===== src/rtl/rpn_pkg.sv =====
// Shared constants and types for the RPN calculator controller.
package rpn_pkg;

  localparam int DW = 8;

  localparam logic [1:0] OP_ADD  = 2'b00;
  localparam logic [1:0] OP_SUB  = 2'b01;
  localparam logic [1:0] OP_MUL  = 2'b10;
  localparam logic [1:0] OP_DROP = 2'b11;

  typedef enum logic [2:0] {
    IDLE,
    POP_B,
    POP_A,
    EXEC,
    WAIT,
    PUSH
  } state_t;

endpackage


===== src/rtl/rpn_ctrl_if.sv =====
// Stack and ALU handshake bundle between the controller and the datapath.
interface rpn_ctrl_if #(
  parameter int CW = 4
);
  import rpn_pkg::*;

  // Operand stack
  logic [DW-1:0] stk_rdata;
  logic [CW-1:0] stk_count;
  logic          stk_push;
  logic          stk_pop;
  logic [DW-1:0] stk_wdata;

  // Multi-cycle ALU
  logic          alu_start;
  logic [1:0]    alu_op;
  logic [DW-1:0] alu_a;
  logic [DW-1:0] alu_b;
  logic          alu_done;
  logic [DW-1:0] alu_result;
  logic          alu_ovf;

  modport master (
    input  stk_rdata, stk_count, alu_done, alu_result, alu_ovf,
    output stk_push, stk_pop, stk_wdata, alu_start, alu_op, alu_a, alu_b
  );

  modport slave (
    output stk_rdata, stk_count, alu_done, alu_result, alu_ovf,
    input  stk_push, stk_pop, stk_wdata, alu_start, alu_op, alu_a, alu_b
  );

endinterface


===== src/rtl/rpn_key_edge.sv =====
// Pushbutton conditioner: 2-flop synchroniser followed by a registered
// falling-edge detector. One evt pulse per press, 3 cycles after the edge.
module rpn_key_edge (
  input  logic clk,
  input  logic rst_n,
  input  logic key_n,
  output logic evt
);

  logic [1:0] sync;
  logic       prev;

  // Synchronise the raw button and flag a high-to-low transition.
  // Clearing to 0 means a button already released at reset looks like a
  // rising edge, so no spurious event is produced.
  always_ff @(posedge clk or negedge rst_n) begin
    if (!rst_n) begin
      sync <= 2'b00;
      prev <= 1'b0;
      evt  <= 1'b0;
    end else begin
      // NOTE: non-blocking assignments make every flop sample the old value
      // of its neighbour, which is what turns this into a shift chain.
      sync <= {sync[0], key_n};
      prev <= sync[1];
      evt  <= prev & ~sync[1];
    end
  end

endmodule


===== src/rtl/rpn_ctrl.sv =====
// RPN calculator sequencer: turns button events into stack pushes/pops and
// runs pop-pop-execute-push sequences against a multi-cycle ALU.
module rpn_ctrl
  import rpn_pkg::*;
#(
  parameter int DEPTH       = 8,
  parameter int CW          = 4,
  parameter int ALU_TIMEOUT = 255
) (
  input  logic          CLOCK_50,
  input  logic          reset_n,
  input  logic          enter_n,
  input  logic          op_n,
  input  logic [DW-1:0] sw,
  input  logic [1:0]    op_sel,
  rpn_ctrl_if.master    bus,
  output logic [DW-1:0] top,
  output logic          err,
  output logic          busy
);

  localparam int TW = $clog2(ALU_TIMEOUT + 1);
  localparam logic [CW-1:0] DEPTH_CNT = CW'(DEPTH);
  localparam logic [CW-1:0] TWO_CNT   = CW'(2);
  localparam logic [TW-1:0] WAIT_LAST = TW'(ALU_TIMEOUT - 1);

  state_t        state;
  logic [DW-1:0] b_q;
  logic [1:0]    op_q;
  logic [TW-1:0] wait_cnt;
  logic          enter_evt;
  logic          op_evt;

  rpn_key_edge u_enter_edge (
    .clk   (CLOCK_50),
    .rst_n (reset_n),
    .key_n (enter_n),
    .evt   (enter_evt)
  );

  rpn_key_edge u_op_edge (
    .clk   (CLOCK_50),
    .rst_n (reset_n),
    .key_n (op_n),
    .evt   (op_evt)
  );

  assign busy = (state != IDLE);

  // Main sequencer: all strobes and datapath-facing values are registered.
  always_ff @(posedge CLOCK_50 or negedge reset_n) begin
    if (!reset_n) begin
      // NOTE: the operand and ALU-facing registers are reset as well, so an
      // abort mid-operation leaves nothing stale on the outputs.
      state         <= IDLE;
      b_q           <= '0;
      op_q          <= OP_ADD;
      wait_cnt      <= '0;
      top           <= '0;
      err           <= 1'b0;
      bus.stk_push  <= 1'b0;
      bus.stk_pop   <= 1'b0;
      bus.stk_wdata <= '0;
      bus.alu_start <= 1'b0;
      bus.alu_op    <= 2'b00;
      bus.alu_a     <= '0;
      bus.alu_b     <= '0;
    end else begin
      // Strobes default low so each one lasts exactly the cycle it is set for.
      bus.stk_push  <= 1'b0;
      bus.stk_pop   <= 1'b0;
      bus.alu_start <= 1'b0;

      case (state)
        IDLE: begin
          top <= (bus.stk_count != '0) ? bus.stk_rdata : '0;
          if (enter_evt) begin
            // ENTER has priority; a simultaneous OPERATE is dropped.
            if (bus.stk_count < DEPTH_CNT) begin
              bus.stk_push  <= 1'b1;
              bus.stk_wdata <= sw;
              err           <= 1'b0;
            end else begin
              err <= 1'b1;
            end
          end else if (op_evt) begin
            if (op_sel == OP_DROP) begin
              if (bus.stk_count != '0) begin
                bus.stk_pop <= 1'b1;
                err         <= 1'b0;
              end else begin
                err <= 1'b1;
              end
            end else if (bus.stk_count < TWO_CNT) begin
              err <= 1'b1;
            end else begin
              // Current top is operand b; pop it during POP_B.
              b_q         <= bus.stk_rdata;
              op_q        <= op_sel;
              bus.stk_pop <= 1'b1;
              state       <= POP_B;
            end
          end
        end

        POP_B: begin
          // The first pop lands at this edge; pop the deeper operand next.
          bus.stk_pop <= 1'b1;
          state       <= POP_A;
        end

        POP_A: begin
          // stk_rdata now shows operand a.
          bus.alu_a     <= bus.stk_rdata;
          bus.alu_b     <= b_q;
          bus.alu_op    <= op_q;
          bus.alu_start <= 1'b1;
          wait_cnt      <= '0;
          state         <= EXEC;
        end

        EXEC: begin
          state <= WAIT;
        end

        WAIT: begin
          if (bus.alu_done) begin
            bus.stk_push  <= 1'b1;
            bus.stk_wdata <= bus.alu_result;
            err           <= bus.alu_ovf;
            state         <= PUSH;
          end else if (wait_cnt == WAIT_LAST) begin
            err   <= 1'b1;
            state <= IDLE;
          end else begin
            wait_cnt <= wait_cnt + TW'(1);
          end
        end

        PUSH: begin
          state <= IDLE;
        end

        default: begin
          state <= IDLE;
        end
      endcase
    end
  end

endmodule


===== src/flat_wrapper.sv =====
// flat-port wrapper written by rule: the top's interface ports become plain ports
module rpn_ctrl_flat import rpn_pkg::*;
#(
  parameter int DEPTH       = 8,
  parameter int CW          = 4,
  parameter int ALU_TIMEOUT = 255
)
  (CLOCK_50, reset_n, enter_n, op_n, sw, op_sel, top, err, busy, bus_stk_rdata, bus_stk_count, bus_alu_done, bus_alu_result, bus_alu_ovf, bus_stk_push, bus_stk_pop, bus_stk_wdata, bus_alu_start, bus_alu_op, bus_alu_a, bus_alu_b);
  rpn_ctrl_if #(.CW(CW)) bus_i ();
  input  logic CLOCK_50;
  input  logic reset_n;
  input  logic enter_n;
  input  logic op_n;
  input  logic [DW-1:0] sw;
  input  logic [1:0] op_sel;
  output logic [DW-1:0] top;
  output logic err;
  output logic busy;
  input wire logic [$bits(bus_i.stk_rdata)-1:0] bus_stk_rdata;
  input wire logic [$bits(bus_i.stk_count)-1:0] bus_stk_count;
  input wire logic [$bits(bus_i.alu_done)-1:0] bus_alu_done;
  input wire logic [$bits(bus_i.alu_result)-1:0] bus_alu_result;
  input wire logic [$bits(bus_i.alu_ovf)-1:0] bus_alu_ovf;
  output wire logic [$bits(bus_i.stk_push)-1:0] bus_stk_push;
  output wire logic [$bits(bus_i.stk_pop)-1:0] bus_stk_pop;
  output wire logic [$bits(bus_i.stk_wdata)-1:0] bus_stk_wdata;
  output wire logic [$bits(bus_i.alu_start)-1:0] bus_alu_start;
  output wire logic [$bits(bus_i.alu_op)-1:0] bus_alu_op;
  output wire logic [$bits(bus_i.alu_a)-1:0] bus_alu_a;
  output wire logic [$bits(bus_i.alu_b)-1:0] bus_alu_b;
  assign bus_i.stk_rdata = bus_stk_rdata;
  assign bus_i.stk_count = bus_stk_count;
  assign bus_i.alu_done = bus_alu_done;
  assign bus_i.alu_result = bus_alu_result;
  assign bus_i.alu_ovf = bus_alu_ovf;
  assign bus_stk_push = bus_i.stk_push;
  assign bus_stk_pop = bus_i.stk_pop;
  assign bus_stk_wdata = bus_i.stk_wdata;
  assign bus_alu_start = bus_i.alu_start;
  assign bus_alu_op = bus_i.alu_op;
  assign bus_alu_a = bus_i.alu_a;
  assign bus_alu_b = bus_i.alu_b;
  rpn_ctrl #(.DEPTH(DEPTH), .CW(CW), .ALU_TIMEOUT(ALU_TIMEOUT)) u_core (.CLOCK_50(CLOCK_50), .reset_n(reset_n), .enter_n(enter_n), .op_n(op_n), .sw(sw), .op_sel(op_sel), .bus(bus_i), .top(top), .err(err), .busy(busy));
endmodule

===== config.mk =====
export PLATFORM = ihp-sg13g2
export DESIGN_NAME = rpn_ctrl_flat
export DESIGN_NICKNAME = d
export VERILOG_FILES = /design/src/rtl/rpn_pkg.sv /design/src/rtl/rpn_ctrl_if.sv /design/src/rtl/rpn_key_edge.sv /design/src/rtl/rpn_ctrl.sv /design/src/flat_wrapper.sv
export SDC_FILE = /design/constraint.sdc
export NUM_CORES = 1
export LEC_CHECK = 0
export CORE_ASPECT_RATIO = 1.2
export CORE_MARGIN = 18
export CORE_UTILIZATION = 30
export DETAILED_ROUTE_END_ITERATION = 8
export DONT_BUFFER_PORTS = 1
export PLACE_DENSITY = 0.47
export RECOVER_POWER = 100
export SETUP_SLACK_MARGIN = 0.15
export SLEW_MARGIN = 20
export SYNTH_ARGS = -nofsm -noshare
export SYNTH_HDL_FRONTEND = slang
export SYNTH_SLANG_ARGS = --single-unit

===== constraint.sdc =====
create_clock -name CLOCK_50 -period 2.5 [get_ports CLOCK_50]
set_clock_uncertainty 0.15 [all_clocks]
set_input_delay 0.375 -clock CLOCK_50 [delete_from_list [all_inputs] [get_ports CLOCK_50]]
set_output_delay 0.375 -clock CLOCK_50 [all_outputs]
set_load 0.1 [all_outputs]

* Word level (Yosys, flattened, before mapping) *
Index checks and enable logic that the tools add are counted.
W data, S select, Z words.

storage, ports and cells
  register bits after elaboration = 67
  bits of input ports = 36
  output and inout port bits = 39
  logic and storage cells = 92

operators by class
  $add $sub $neg = 1
  order comparisons = 2
  equal/unequal tests = 18
  muxes and demuxes = 35
  bitwise gates (word level) = 7
  reductions and logical operators = 10

operator list
  cell                   count
  $mux W8                6
  $pmux W8 S2            2
  $mux W3                6
  $mux W1                17
  $ne A2 B2 Y1 const B   8
  $pmux W3 S5            1
  $reduce_and A5 Y1      2
  $add A8 B1 Y8 const B  1
  $eq A8 B8 Y1 const B   1
  $reduce_and A4 Y1      2
  $eq A3 B2 Y1 const B   2
  $pmux W1 S2            3
  $not A1 Y1             5
  $lt A4 B2 Y1 const B   1
  $lt A4 B4 Y1 const B   1
  $ne A4 B2 Y1 const B   1
  $reduce_bool A2 Y1     2
  $reduce_bool A4 Y1     1
  $eq A3 B1 Y1 const B   1
  $eq A3 B3 Y1 const B   1
  $logic_not A3 Y1       1
  $ne A3 B2 Y1 const B   1
  $ne A3 B3 Y1 const B   1
  $reduce_and A3 Y1      1
  other kinds (4)        5

* Depth between registers and ports, before layout *
Gate-level depths: netlist of the first run.

  depth in word-level cells = 6
  depth in mapped cells = 7
  gate-level depth less buffers = 5

* Modules after synthesis *
From an unflattened synthesis of the first run, not the netlist that was laid out.

unflattened totals
  cells, all modules = 215
  area, all modules = 5,101.8 µm²

modules (own cells, without submodules)
  module        instances  cells each  area an instance (µm²)  sequential area each (µm²)
  rpn_ctrl      1          205         4,684.5                 2,890.3
  rpn_key_edge  2          5           208.7                   196.0

* Least setup slack after synthesis of the first run *
No wires, ideal clock.

  path kind = in2reg
  start point = in op_sel[0]
  end point = reg u_core.b_q[0]
  setup time = 0.122 ns
  arrival time = 0.980 ns
  data required time = 2.228 ns
  path slack = 1.249 ns
  stages on the path = 6
  path buffers = 1
  cells stage by stage = nand2_1 -> nor2b_1 -> nand2b_1 -> nor2_1 -> buf_2 -> mux2_1

between the ends
  longest elaborated chain between the ends = 3

RTL lines
  item                         line                RTL
  from (decl)                  flat_wrapper.sv:15  input logic [1:0] op_sel;
  $eq A2 B2 Y1                 rpn_ctrl.sv:87      if (op_sel == OP_DROP) begin
  $not A1 Y1 (no line)         -
  $reduce_and A5 Y1 (no line)  -
  to (signal assigned)         rpn_ctrl.sv:98      b_q <= bus.stk_rdata;
  to (decl)                    rpn_ctrl.sv:28      logic [DW-1:0] b_q;

Every way passes these cells.
A chain may end at the register's enable or synchronous reset.

* Worst setup path after layout of the first run *
  start point = reg u_core.state[0]
  end point = out busy

between the ends
  longest elaborated chain between the ends = 1

RTL lines
  item                    line                RTL
  from (decl)             rpn_ctrl.sv:27      state_t state;
  from (signal assigned)  rpn_ctrl.sv:55      state <= IDLE;
  from (signal assigned)  rpn_ctrl.sv:101     state <= POP_B;
  from (signal assigned)  rpn_ctrl.sv:109     state <= POP_A;
  $reduce_bool A3 Y1      rpn_ctrl.sv:48      assign busy = (state != IDLE);
  to (decl)               flat_wrapper.sv:18  output logic busy;

Every way passes these cells.

==> impl_metrics.yaml, run 1 <==
detailed_routing:
  drt_iter0_markers: 53
  via_per_inst: 6.566
  drc: 0
  vias: 1602
  drt_first_pass_iters: 2
  drt-wirelength-per-cell_um: 36.38
  routed_wl_um: 8877
  ant_nets: 0
timing:
  period_needed_ns: 1.865
  drv_fanout: 1
  hold_violations: 0
  drv_slew: 0
  relSlewSlack: 0.7854
  setup_viol: 0
  worstMarginPinSlew_ns: 0.5381
  setup_tns_ns: 0
  fin_crit_sh: 0.7460
  fmax_ghz: 0.5362
  rsz0062_at_grt: "no"
  worst_slack_ns: 0.6351
logic_synthesis:
  synth_most_common_cell: "dfrbpq_1"
  synth_cell_types: 31
  yosys-top-cells-area: "dfrbpq_1 65%, mux2_1 16%, o21ai_1 2.0%"
  synthSimpleGateAreaFrac: 0.09654
  syn_area_mm2: 0.005075
  yosysTopAreaCellShare: 0.6468
  synthMuxAreaShare: 0.1609
  yosysSeqAreaShare: 0.6468
  synth_warnings: 1
  synth_common_cells: "67 x dfrbpq_1, 45 x mux2_1, 11 x inv_1, 11 x o21ai_1"
  ys_ff_latch: 67
  synth_comb_area_leader: "multiplexers"
  syn_inst: 212
  synth-xor-area-share: 0.01144
  syn_area_per_cell_um2: 23.94
  yosysTopAreaCell: "dfrbpq_1"
  synthFlopType: "dfrbpq_1"
  syn_nets: 248
  synth_compound_gate_area_share: 0.04820
power_and_ir_drop:
  clkPwrFrac: 0.261
  power_mw: 5.206
  leakage_nw: 709.2
  seqPwrFrac: 0.617
  p_int_mw: 3.351
  power.density_mw_per_mm2: 888.9
  vdd_drop_max_mv: 6.094
  p_sw_mw: 1.854
  p_comb_frac: 0.122
  switching_share: 0.3561
floorplanning:
  fp.dieH_um: 178.5
  core_area_mm2: 0.01651
  start_util: 0.3073
  tap_cells: 0
  num_rows: 37
  die_area_mm2: 0.02762
  ios: 75
  die_w_um: 154.7
worst_hold_path:
  worstHoldPathType: "input pin to asynchronous set/reset pin"
setup_path:
  endpoint: "busy"
  crit_chain: "nor2_1 > nand2_1 > buf_1"
  worst_ep_arrival_time_ns: 1.34
  critPathMaxFanout: 7
  r2r-start: "u_core.state[0]$_DFFE_PN0P_"
  required_ns: 1.98
  crit_path_start: "u_core.state[0]$_DFFE_PN0P_"
  startpoint_type: "flip-flop"
  slowest_stage: "buf_1"
  crit_path_end_kind: "output port"
  timing.rr.end: "u_core.b_q[0]$_DFFE_PN0P_"
  r2r_setup_slack_ns: 0.86
  critPathKind: "flip-flop to output port"
  cpPeakStageDelay_ns: 0.40
  ff2ff_path_depth: 5
status:
  violations: "max-fanout violations"
  status: "complete, but fails checks"
placed_design:
  hpwl_um: 6389
  place_inst: 212
  dpl_worst_slack_ns: 0.8815
  place_area_mm2: 0.005028
  gp_congestion: 0.4916
  io_buffers: 0
clock_network:
  post-cts-setup-buffers: 0
  clk_pin_slew_worst_paths_ns: 0.03
  cts_root_buf: "buf_8"
  cts_inserted_buffers: 17
  insertion_delay_ns: 0.29
  cts-resized-gates: 0
  clockBufferDepth: 2
  clkSinkCount: 67
  cts-htree-levels: 4
  cts_tree: "done"
global_route:
  gr-total-overflow: 0
  antenna_found_initial: 0
  grt_pass1_vias: 1753
  grt_usage: 0.04677
  grt_max_degree: 68
  grt_pass1_wl_um: 13560
job:
  drv_cap: 0
finish:
  final_layout_size_suffix_gt1_frac: 0.08197
  antennaDiodeCount: 0
  syn2layout_area_growth_pct: 15.41
  num-nets-final: 269
  fill_cells: 1016
  stdcell_count: 244
  stdcell_area_mm2: 0.005857
==> layout make-up <==
type / instances / area, um2 / share of cell area
Clock inverter: 13 / 70.76 / 0.01208
Clock buffer: 17 / 749.3 / 0.1279
Timing Repair Buffer: 10 / 90.72 / 0.01549
Sequential cell: 67 / 3282 / 0.5604
Multi-Input combinational cell: 125 / 1586 / 0.2708
Inverter: 12 / 78.02 / 0.01332
==> layer usage <==
layer | wire [um] | global-route usage | vias to the layer above
Metal1 | - | - | 851
Metal2 | 4784 | 0.1153 | 751
Metal3 | 4093 | 0.07642 | 0
Metal4 | 0 | 0 | 0
Metal5 | 0 | 0 | -
==> logic make-up after synthesis <==
kind of cell | Yosys count
AO/OA/AOI/OAI | 24
buffers and inverters | 20
XOR/XNOR | 4
multiplexers | 45
flip-flops | 67
AND/OR/NAND/NOR | 52
==> power by group through the flow <==
stage	sequential, mW	combinational (mW)	clock, mW
detailed placement	3.24	0.660	0
finish	3.21	0.634	1.36
CTS	3.24	0.657	1.39
floorplan	3.14	0.604	0
global route	3.27	0.705	1.44
global placement	3.25	0.651	0
==> stage by stage <==
| stage | util | hold WS, ns |
|---|---|---|
| floorplan | - | 0.03358 |
| global placement | 0.3044 | 0.03436 |
| detailed placement | 0.3044 | 0.03621 |
| CTS | 0.3561 | 0.02963 |
| global route | 0.3546 | 0.03715 |
| finish | 0.3546 | 0.04212 |
==> worst min-delay path by stage <==
stage / start / endpoint / slack [ns] / depth (start not counted)
after floorplan: u_core.u_enter_edge.sync[0]$_DFF_PN0_ / u_core.u_enter_edge.sync[1]$_DFF_PN0_ / 0.03 / 0
after global placement: u_core.u_enter_edge.sync[0]$_DFF_PN0_ / u_core.u_enter_edge.sync[1]$_DFF_PN0_ / 0.03 / 0
after detailed placement: u_core.u_enter_edge.sync[0]$_DFF_PN0_ / u_core.u_enter_edge.sync[1]$_DFF_PN0_ / 0.04 / 0
after CTS: bus_stk_rdata[3] / u_core.top[3]$_DFFE_PN0P_ / 0.03 / 2
after global routing: reset_n / u_core.top[5]$_DFFE_PN0P_ / 0.04 / 0
final: reset_n / u_core.top[5]$_DFFE_PN0P_ / 0.04 / 0
==> state kept, by name, summed over array words and instances, names as in the netlist, 2 cells and up <==
signal,cells
u_core.u_op_edge.sync,2
u_core.bus.stk_wdata,8
u_core.b_q,8
u_core.bus.alu_op,2
u_core.top,8
u_core.wait_cnt,8
u_core.u_enter_edge.sync,2
u_core.bus.alu_a,8
u_core.state,3
u_core.bus.alu_b,8
u_core.op_q,2
==> placed cells by master, fill, tap and decap left out, types with 2 or more instances in the layout <==
| cell | n |
|---|---|
| nor2b_1 | 6 |
| nor2_1 | 12 |
| dlygate4sd3_1 | 2 |
| nand4_1 | 2 |
| buf_16 | 16 |
| buf_1 | 8 |
| nor4_1 | 2 |
| nand3b_1 | 2 |
| nand3_1 | 6 |
| a22oi_1 | 9 |
| nand2b_1 | 3 |
| inv_1 | 24 |
| o21ai_1 | 11 |
| mux2_1 | 45 |
| nand2_1 | 11 |
| dfrbpq_1 | 67 |
| xnor2_1 | 3 |
| nor3_1 | 3 |
| a21oi_1 | 3 |
==> worst max-delay path, delay by kind of cell, from the launching register on <==
| kind | cells | cell delay [ns] |
|---|---|---|
| buffers and inverters | 1 | 0.40 |
| and+or+nand+nor | 2 | 0.41 |
| DFF | 1 | 0.23 |
==> timing repair <==
action,in CTS,in global routing
setup endpoints to repair,0,0
endpoints found under the hold margin,2,0
hold buffers,2,0
No activity file was read; power rests on OpenSTA's default activity.
==> run 2, diff against run 1 <==
Clock period 2.5 ns to 1.9 ns, I/O delays scaled along.
==> impl_metrics.yaml, run 2 (synthesis results as in run 1) <==
floorplanning:
  tap_cells: 0
  die_area_mm2: 0.02762
  core_area_mm2: 0.01651
  ios: 75
  num_rows: 37
  die_w_um: 154.7
  start_util: 0.3073
  fp.dieH_um: 178.5
finish:
  seqCellArea_mm2: 0.003282
  multi_input_area_mm2: 0.001575
  syn2layout_area_growth_pct: 19.59
  final_layout_size_suffix_gt1_frac: 0.08140
  most-common-layout-cells: "67 x dfrbpq_1, 45 x mux2_1, 24 x inv_1, 16 x buf_16, 15 x dlygate4sd3_1"
  num-nets-final: 283
  antennaDiodeCount: 0
  fill_cells: 996
  final_common_cell: "dfrbpq_1"
setup_path:
  startpoint_type: "flip-flop"
  critPathMaxFanout: 7
  worst_ep_arrival_time_ns: 1.62
  crit_path_end_kind: "flip-flop"
  critPathKind: "flip-flop to flip-flop"
  required_ns: 1.92
  ff2ff_path_depth: 5
status:
  status: "complete, but fails checks"
  violations: "max-fanout violations"
global_route:
  gr-total-overflow: 0
  grt_usage: 0.04739
  antenna_found_initial: 0
  grt_pass1_wl_um: 13670
  grt_pass1_vias: 1821
  grt_max_degree: 68
placed_design:
  gp_congestion: 0.4893
  io_buffers: 0
  hpwl_um: 6252
worst_hold_path:
  worstHoldPathType: "input pin to flip-flop"
  worstHoldPathCells: 3
power_and_ir_drop:
  power.density_mw_per_mm2: 1138
  leakage_nw: 703.1
  vdd_drop_max_mv: 8.852
detailed_routing:
  routed_wl_um: 9115
  drt_iter0_markers: 68
  drt-wirelength-per-cell_um: 35.33
  drc: 0
  drt_first_pass_iters: 4
  via_per_inst: 6.388
  ant_nets: 0
  vias: 1648
job:
  drv_cap: 0
clock_network:
  insertion_delay_ns: 0.29
  cts_inserted_buffers: 17
  clk_pin_slew_worst_paths_ns: 0.03
  cts-htree-levels: 4
  clockBufferDepth: 2
  post-cts-setup-buffers: 0
  cts_tree: "done"
  cts_root_buf: "buf_8"
  clkSinkCount: 67
timing:
  setup_viol: 0
  rsz0062_at_grt: "no"
  hold_violations: 0
  fmax_ghz: 0.6242
  worstMarginPinSlew_ns: 0.7269
  drv_fanout: 3
  whs_ns: 0.01933
  setup_tns_ns: 0
  drv_slew: 0
  period_needed_ns: 1.602
  relSlewSlack: 0.7101
  fin_crit_sh: 0.8432
-- run 2: cell types whose count changed in the layout (fill, tap and decap cells not counted) --
cell and change:
dlygate4sd3_1 +13, nor4_1 +1, nor4_2 -1, buf_1 -1, buf_2 +2
-- run 2: final timing paths --
kind,slack [ns],from,end
worst min register to register,0.04,u_core.u_enter_edge.sync[0]$_DFF_PN0_,u_core.u_enter_edge.sync[1]$_DFF_PN0_
worst max-delay path,0.30,u_core.state[2]$_DFFE_PN0P_,u_core.wait_cnt[6]$_DFFE_PN0P_
worst max register to register,0.30,u_core.state[2]$_DFFE_PN0P_,u_core.wait_cnt[6]$_DFFE_PN0P_
worst min-delay path,0.02,bus_alu_done,u_core.wait_cnt[2]$_DFFE_PN0P_
max in group asynchronous,0.88,reset_n,u_core.bus.stk_wdata[1]$_DFFE_PN0P_
min in group asynchronous,0.41,reset_n,u_core.op_q[1]$_DFFE_PN0P_
-- run 2: power breakdown --
part	switching, mW	internal (mW)
Sequential	1.55	2.67
Clock	0.527	1.28
Combinational	0.399	0.478
-- run 2: area by class of cell --
class | count | area share
Sequential cell | 67 | 0.5408
Multi-Input combinational cell | 125 | 0.2595
Clock buffer | 17 | 0.1235
Timing Repair Buffer | 24 | 0.05172
Inverter | 12 | 0.01286
Clock inverter | 13 | 0.01166
-- run 2: through the flow --
stage	instances	instance area, um2	util	setup WS [ns]	total power, mW
floorplan	212	5075	-	0.6778	4.921
global placement	212	5030	0.3045	0.4439	5.124
detailed placement	212	5030	0.3045	0.3705	5.134
CTS	255	6062	0.3671	0.1506	6.981
global route	258	6069	0.3675	0.1338	7.173
finish	258	6069	0.3675	0.2979	6.905
-- run 2: routing by layer --
layer	vias to the layer above	wire length (um)	GRT usage	part of all wire
Metal1	888	-	-	-
Metal2	743	4664	0.1112	0.51
Metal3	17	4386	0.08100	0.48
Metal4	0	64	0.0008401	0.0070
Metal5	-	0	0	0
-- run 2: timing repair --
item | CTS | global route
endpoints found under the setup margin | 0 | 1
hold endpoints to repair | 86 | 13
hold buffers | 13 | 3
gates resized for setup | 0 | 1
-- run 2: critical path, cell delays in order (launching register included) --
cell,delay (ns)
dfrbpq_1,0.25
inv_8,0.04
nor4_1,0.53
a21oi_1,0.31
o21ai_1,0.15
o21ai_1,0.05
==> run 3, diff against run 2 <==
Settings changed: ABC_AREA set to 1, PLACE_DENSITY 0.47 to 0.49.
Clock period 1.9 ns to 1.3 ns, I/O delays scaled along.
==> impl_metrics.yaml, run 3 <==
timing:
  setup_viol: 0
  worst_slack_ns: 0.09596
  relSlewSlack: 0.8236
  fmax_ghz: 0.8305
  drv_fanout: 1
  period_needed_ns: 1.204
  rsz0062_at_grt: "yes"
  whs_ns: -0.1366
  hold_violations: 67
  fin_crit_sh: 0.9262
  drv_slew: 0
  worstMarginPinSlew_ns: 0.4422
floorplanning:
  core_area_mm2: 0.01672
  ios: 75
  die_area_mm2: 0.02803
  num_rows: 37
  tap_cells: 0
  die_w_um: 155.9
  fp.dieH_um: 179.8
  start_util: 0.3095
status:
  status: "complete, but fails checks"
  violations: "negative hold slack, max-fanout violations"
setup_path:
  worst_ep_arrival_time_ns: 1.22
  critPathKind: "flip-flop to flip-flop"
  required_ns: 1.31
  critPathMaxFanout: 8
  crit_path_end_kind: "flip-flop"
  startpoint_type: "flip-flop"
clock_network:
  cts_inserted_buffers: 17
  cts_root_buf: "buf_8"
  cts_tree: "done"
  insertion_delay_ns: 0.29
  clk_pin_slew_worst_paths_ns: 0.03
  clockBufferDepth: 2
  cts-htree-levels: 4
  clkSinkCount: 67
global_route:
  gr-total-overflow: 0
  grt_pass1_wl_um: 16080
  grtUsagemetal3: 0.08001
  use_metal2: 0.1368
  grt_pass1_vias: 2471
  antenna_found_initial: 0
  grt_max_degree: 68
  grt_usage: 0.05291
  grt_use_metal4: 0.001817
  busiest_layer: "Metal2"
power_and_ir_drop:
  power.density_mw_per_mm2: 1439
  vdd_drop_max_mv: 15.18
  power_mw: 10.34
  leakage_nw: 648.1
  switching_share: 0.3565
  seqPwrFrac: 0.410
  p_comb_frac: 0.336
  p_sw_mw: 3.687
  p_int_mw: 6.655
  clkPwrFrac: 0.254
logic_synthesis:
  yosys-top-cells-area: "dfrbpq_1 63%, o21ai_1 7.0%, nand2_1 6.7%"
  synthFlopType: "dfrbpq_1"
  synth_common_cells: "67 x dfrbpq_1, 48 x nand2_1, 40 x o21ai_1"
  synth_warnings: 1
  yosysTopAreaCell: "dfrbpq_1"
  syn_area_mm2: 0.005173
  synth_most_common_cell: "dfrbpq_1"
  syn_area_per_cell_um2: 18.15
  yosysSeqAreaShare: 0.6345
  yosysTopAreaCellShare: 0.6345
  ys_ff_latch: 67
  syn_nets: 321
  synth_cell_types: 25
  syn_inst: 285
finish:
  num-nets-final: 435
  syn2layout_area_growth_pct: 38.90
  final_layout_size_suffix_gt1_frac: 0.1683
  final_common_cell: "dfrbpq_1"
  most-common-layout-cells: "65 x dfrbpq_1, 54 x buf_1, 42 x inv_1, 41 x nand2_1, 40 x o21ai_1"
  antennaDiodeCount: 0
detailed_routing:
  ant_nets: 0
  drt-wirelength-per-cell_um: 25.16
  drc: 0
  drt_first_pass_iters: 4
  vias: 2293
  drt_iter0_markers: 66
  routed_wl_um: 10320
  via_per_inst: 5.593
job:
  drv_cap: 0
placed_design:
  gp_congestion: 0.5126
  dpl_worst_slack_ns: 0.03873
  hpwl_um: 7156
  io_buffers: 0
worst_hold_path:
  worstHoldPathType: "input pin to asynchronous set/reset pin"
[run 3: cell count changes after synthesis, sizes merged, moves of 3 or more]
cell and delta:
nand2 +38, nor2 +8, mux2 -35, xnor2 -3, nand2b +10, nor4 -3
inv +19, buf +4, a22oi -9, a21oi +16, o21ai +29, nand3 +7
[run 3: critical path, stage by stage (launching register included)]
cell	delay [ns]
dfrbpq_1	0.22
buf_8	0.10
nand2_2	0.08
buf_8	0.10
inv_4	0.03
nand2_2	0.05
o21ai_1	0.08
buf_4	0.18
nor2_2	0.05
a21oi_2	0.06
[run 3: metrics by stage]
step / cells / util / TNS, ns / cell area (um2)
global placement: 335 / 0.3338 / 0 / 5579
CTS: 402 / 0.4220 / 0 / 7054
floorplan: 285 / - / -0.03467 / 5180
finish: 410 / 0.4298 / 0 / 7185
detailed placement: 335 / 0.3338 / 0 / 5579
global route: 410 / 0.4298 / 0 / 7185
[run 3: path summary, 6_finish.rpt]
path	cells past startpoint	startpoint	slack, ns	endpoint
min reg2reg	0	u_core.u_enter_edge.sync[0]$_DFF_PN0_	0.04	u_core.u_enter_edge.sync[1]$_DFF_PN0_
min	0	reset_n	-0.14	u_core.wait_cnt[2]$_DFFE_PN0P_
max in group asynchronous	0	reset_n	1.07	u_core.u_enter_edge.sync[0]$_DFF_PN0_
max reg2reg	9	u_core.state[2]$_DFFE_PN0P_	0.1	u_core.bus.stk_wdata[4]$_DFFE_PN0P_
max	9	u_core.state[2]$_DFFE_PN0P_	0.1	u_core.bus.stk_wdata[4]$_DFFE_PN0P_
min in group CLOCK_50	0	u_core.u_enter_edge.sync[0]$_DFF_PN0_	0.04	u_core.u_enter_edge.sync[1]$_DFF_PN0_
[run 3: kinds of logic (layout without fill, tap and decap cells)]
kind of cell	count (synthesis)	count (layout)	share of synthesized area
buf+inv	43	168	0.05787
mux	10	10	0.03508
simple gates	106	106	0.1680
compound gates	59	59	0.1045
flops	67	67	0.6345
[run 3: repair_timing]
item / 4_1_cts / 5_1_grt
pin swaps: 2 / 7
cloned: 0 / 0
endpoints found under the setup margin: 30 / 49
hold buffers: 31 / 1
endpoints found under the hold margin: 105 / 68
gates resized for setup: 21 / 32
setup buffers: 6 / 7
[run 3: area by class of cell]
cell class | count | area (um2)
multi-input combinational | 175 | 1669
fill | 1014 | 9531
inverter | 31 | 179.6
clock inverter | 13 | 70.76
timing repair buffer | 107 | 1230
clock buffer | 17 | 749.3
sequential | 67 | 3286
[run 3: routing by layer]
| metal | vias up | wire length, um |
|---|---|---|
| Metal5 | - | 0 |
| Metal4 | 0 | 155 |
| Metal3 | 26 | 4276 |
| Metal2 | 1047 | 5884 |
| Metal1 | 1220 | - |
[run 3: power by group through the flow]
stage	registers [mW]	clock network (mW)	logic, mW
floorplan	5.88	0	0.920
global placement	4.26	0	3.22
global route	4.31	2.76	3.70
CTS	4.25	2.68	3.48
finish	4.24	2.63	3.48
detailed placement	4.26	0	3.25
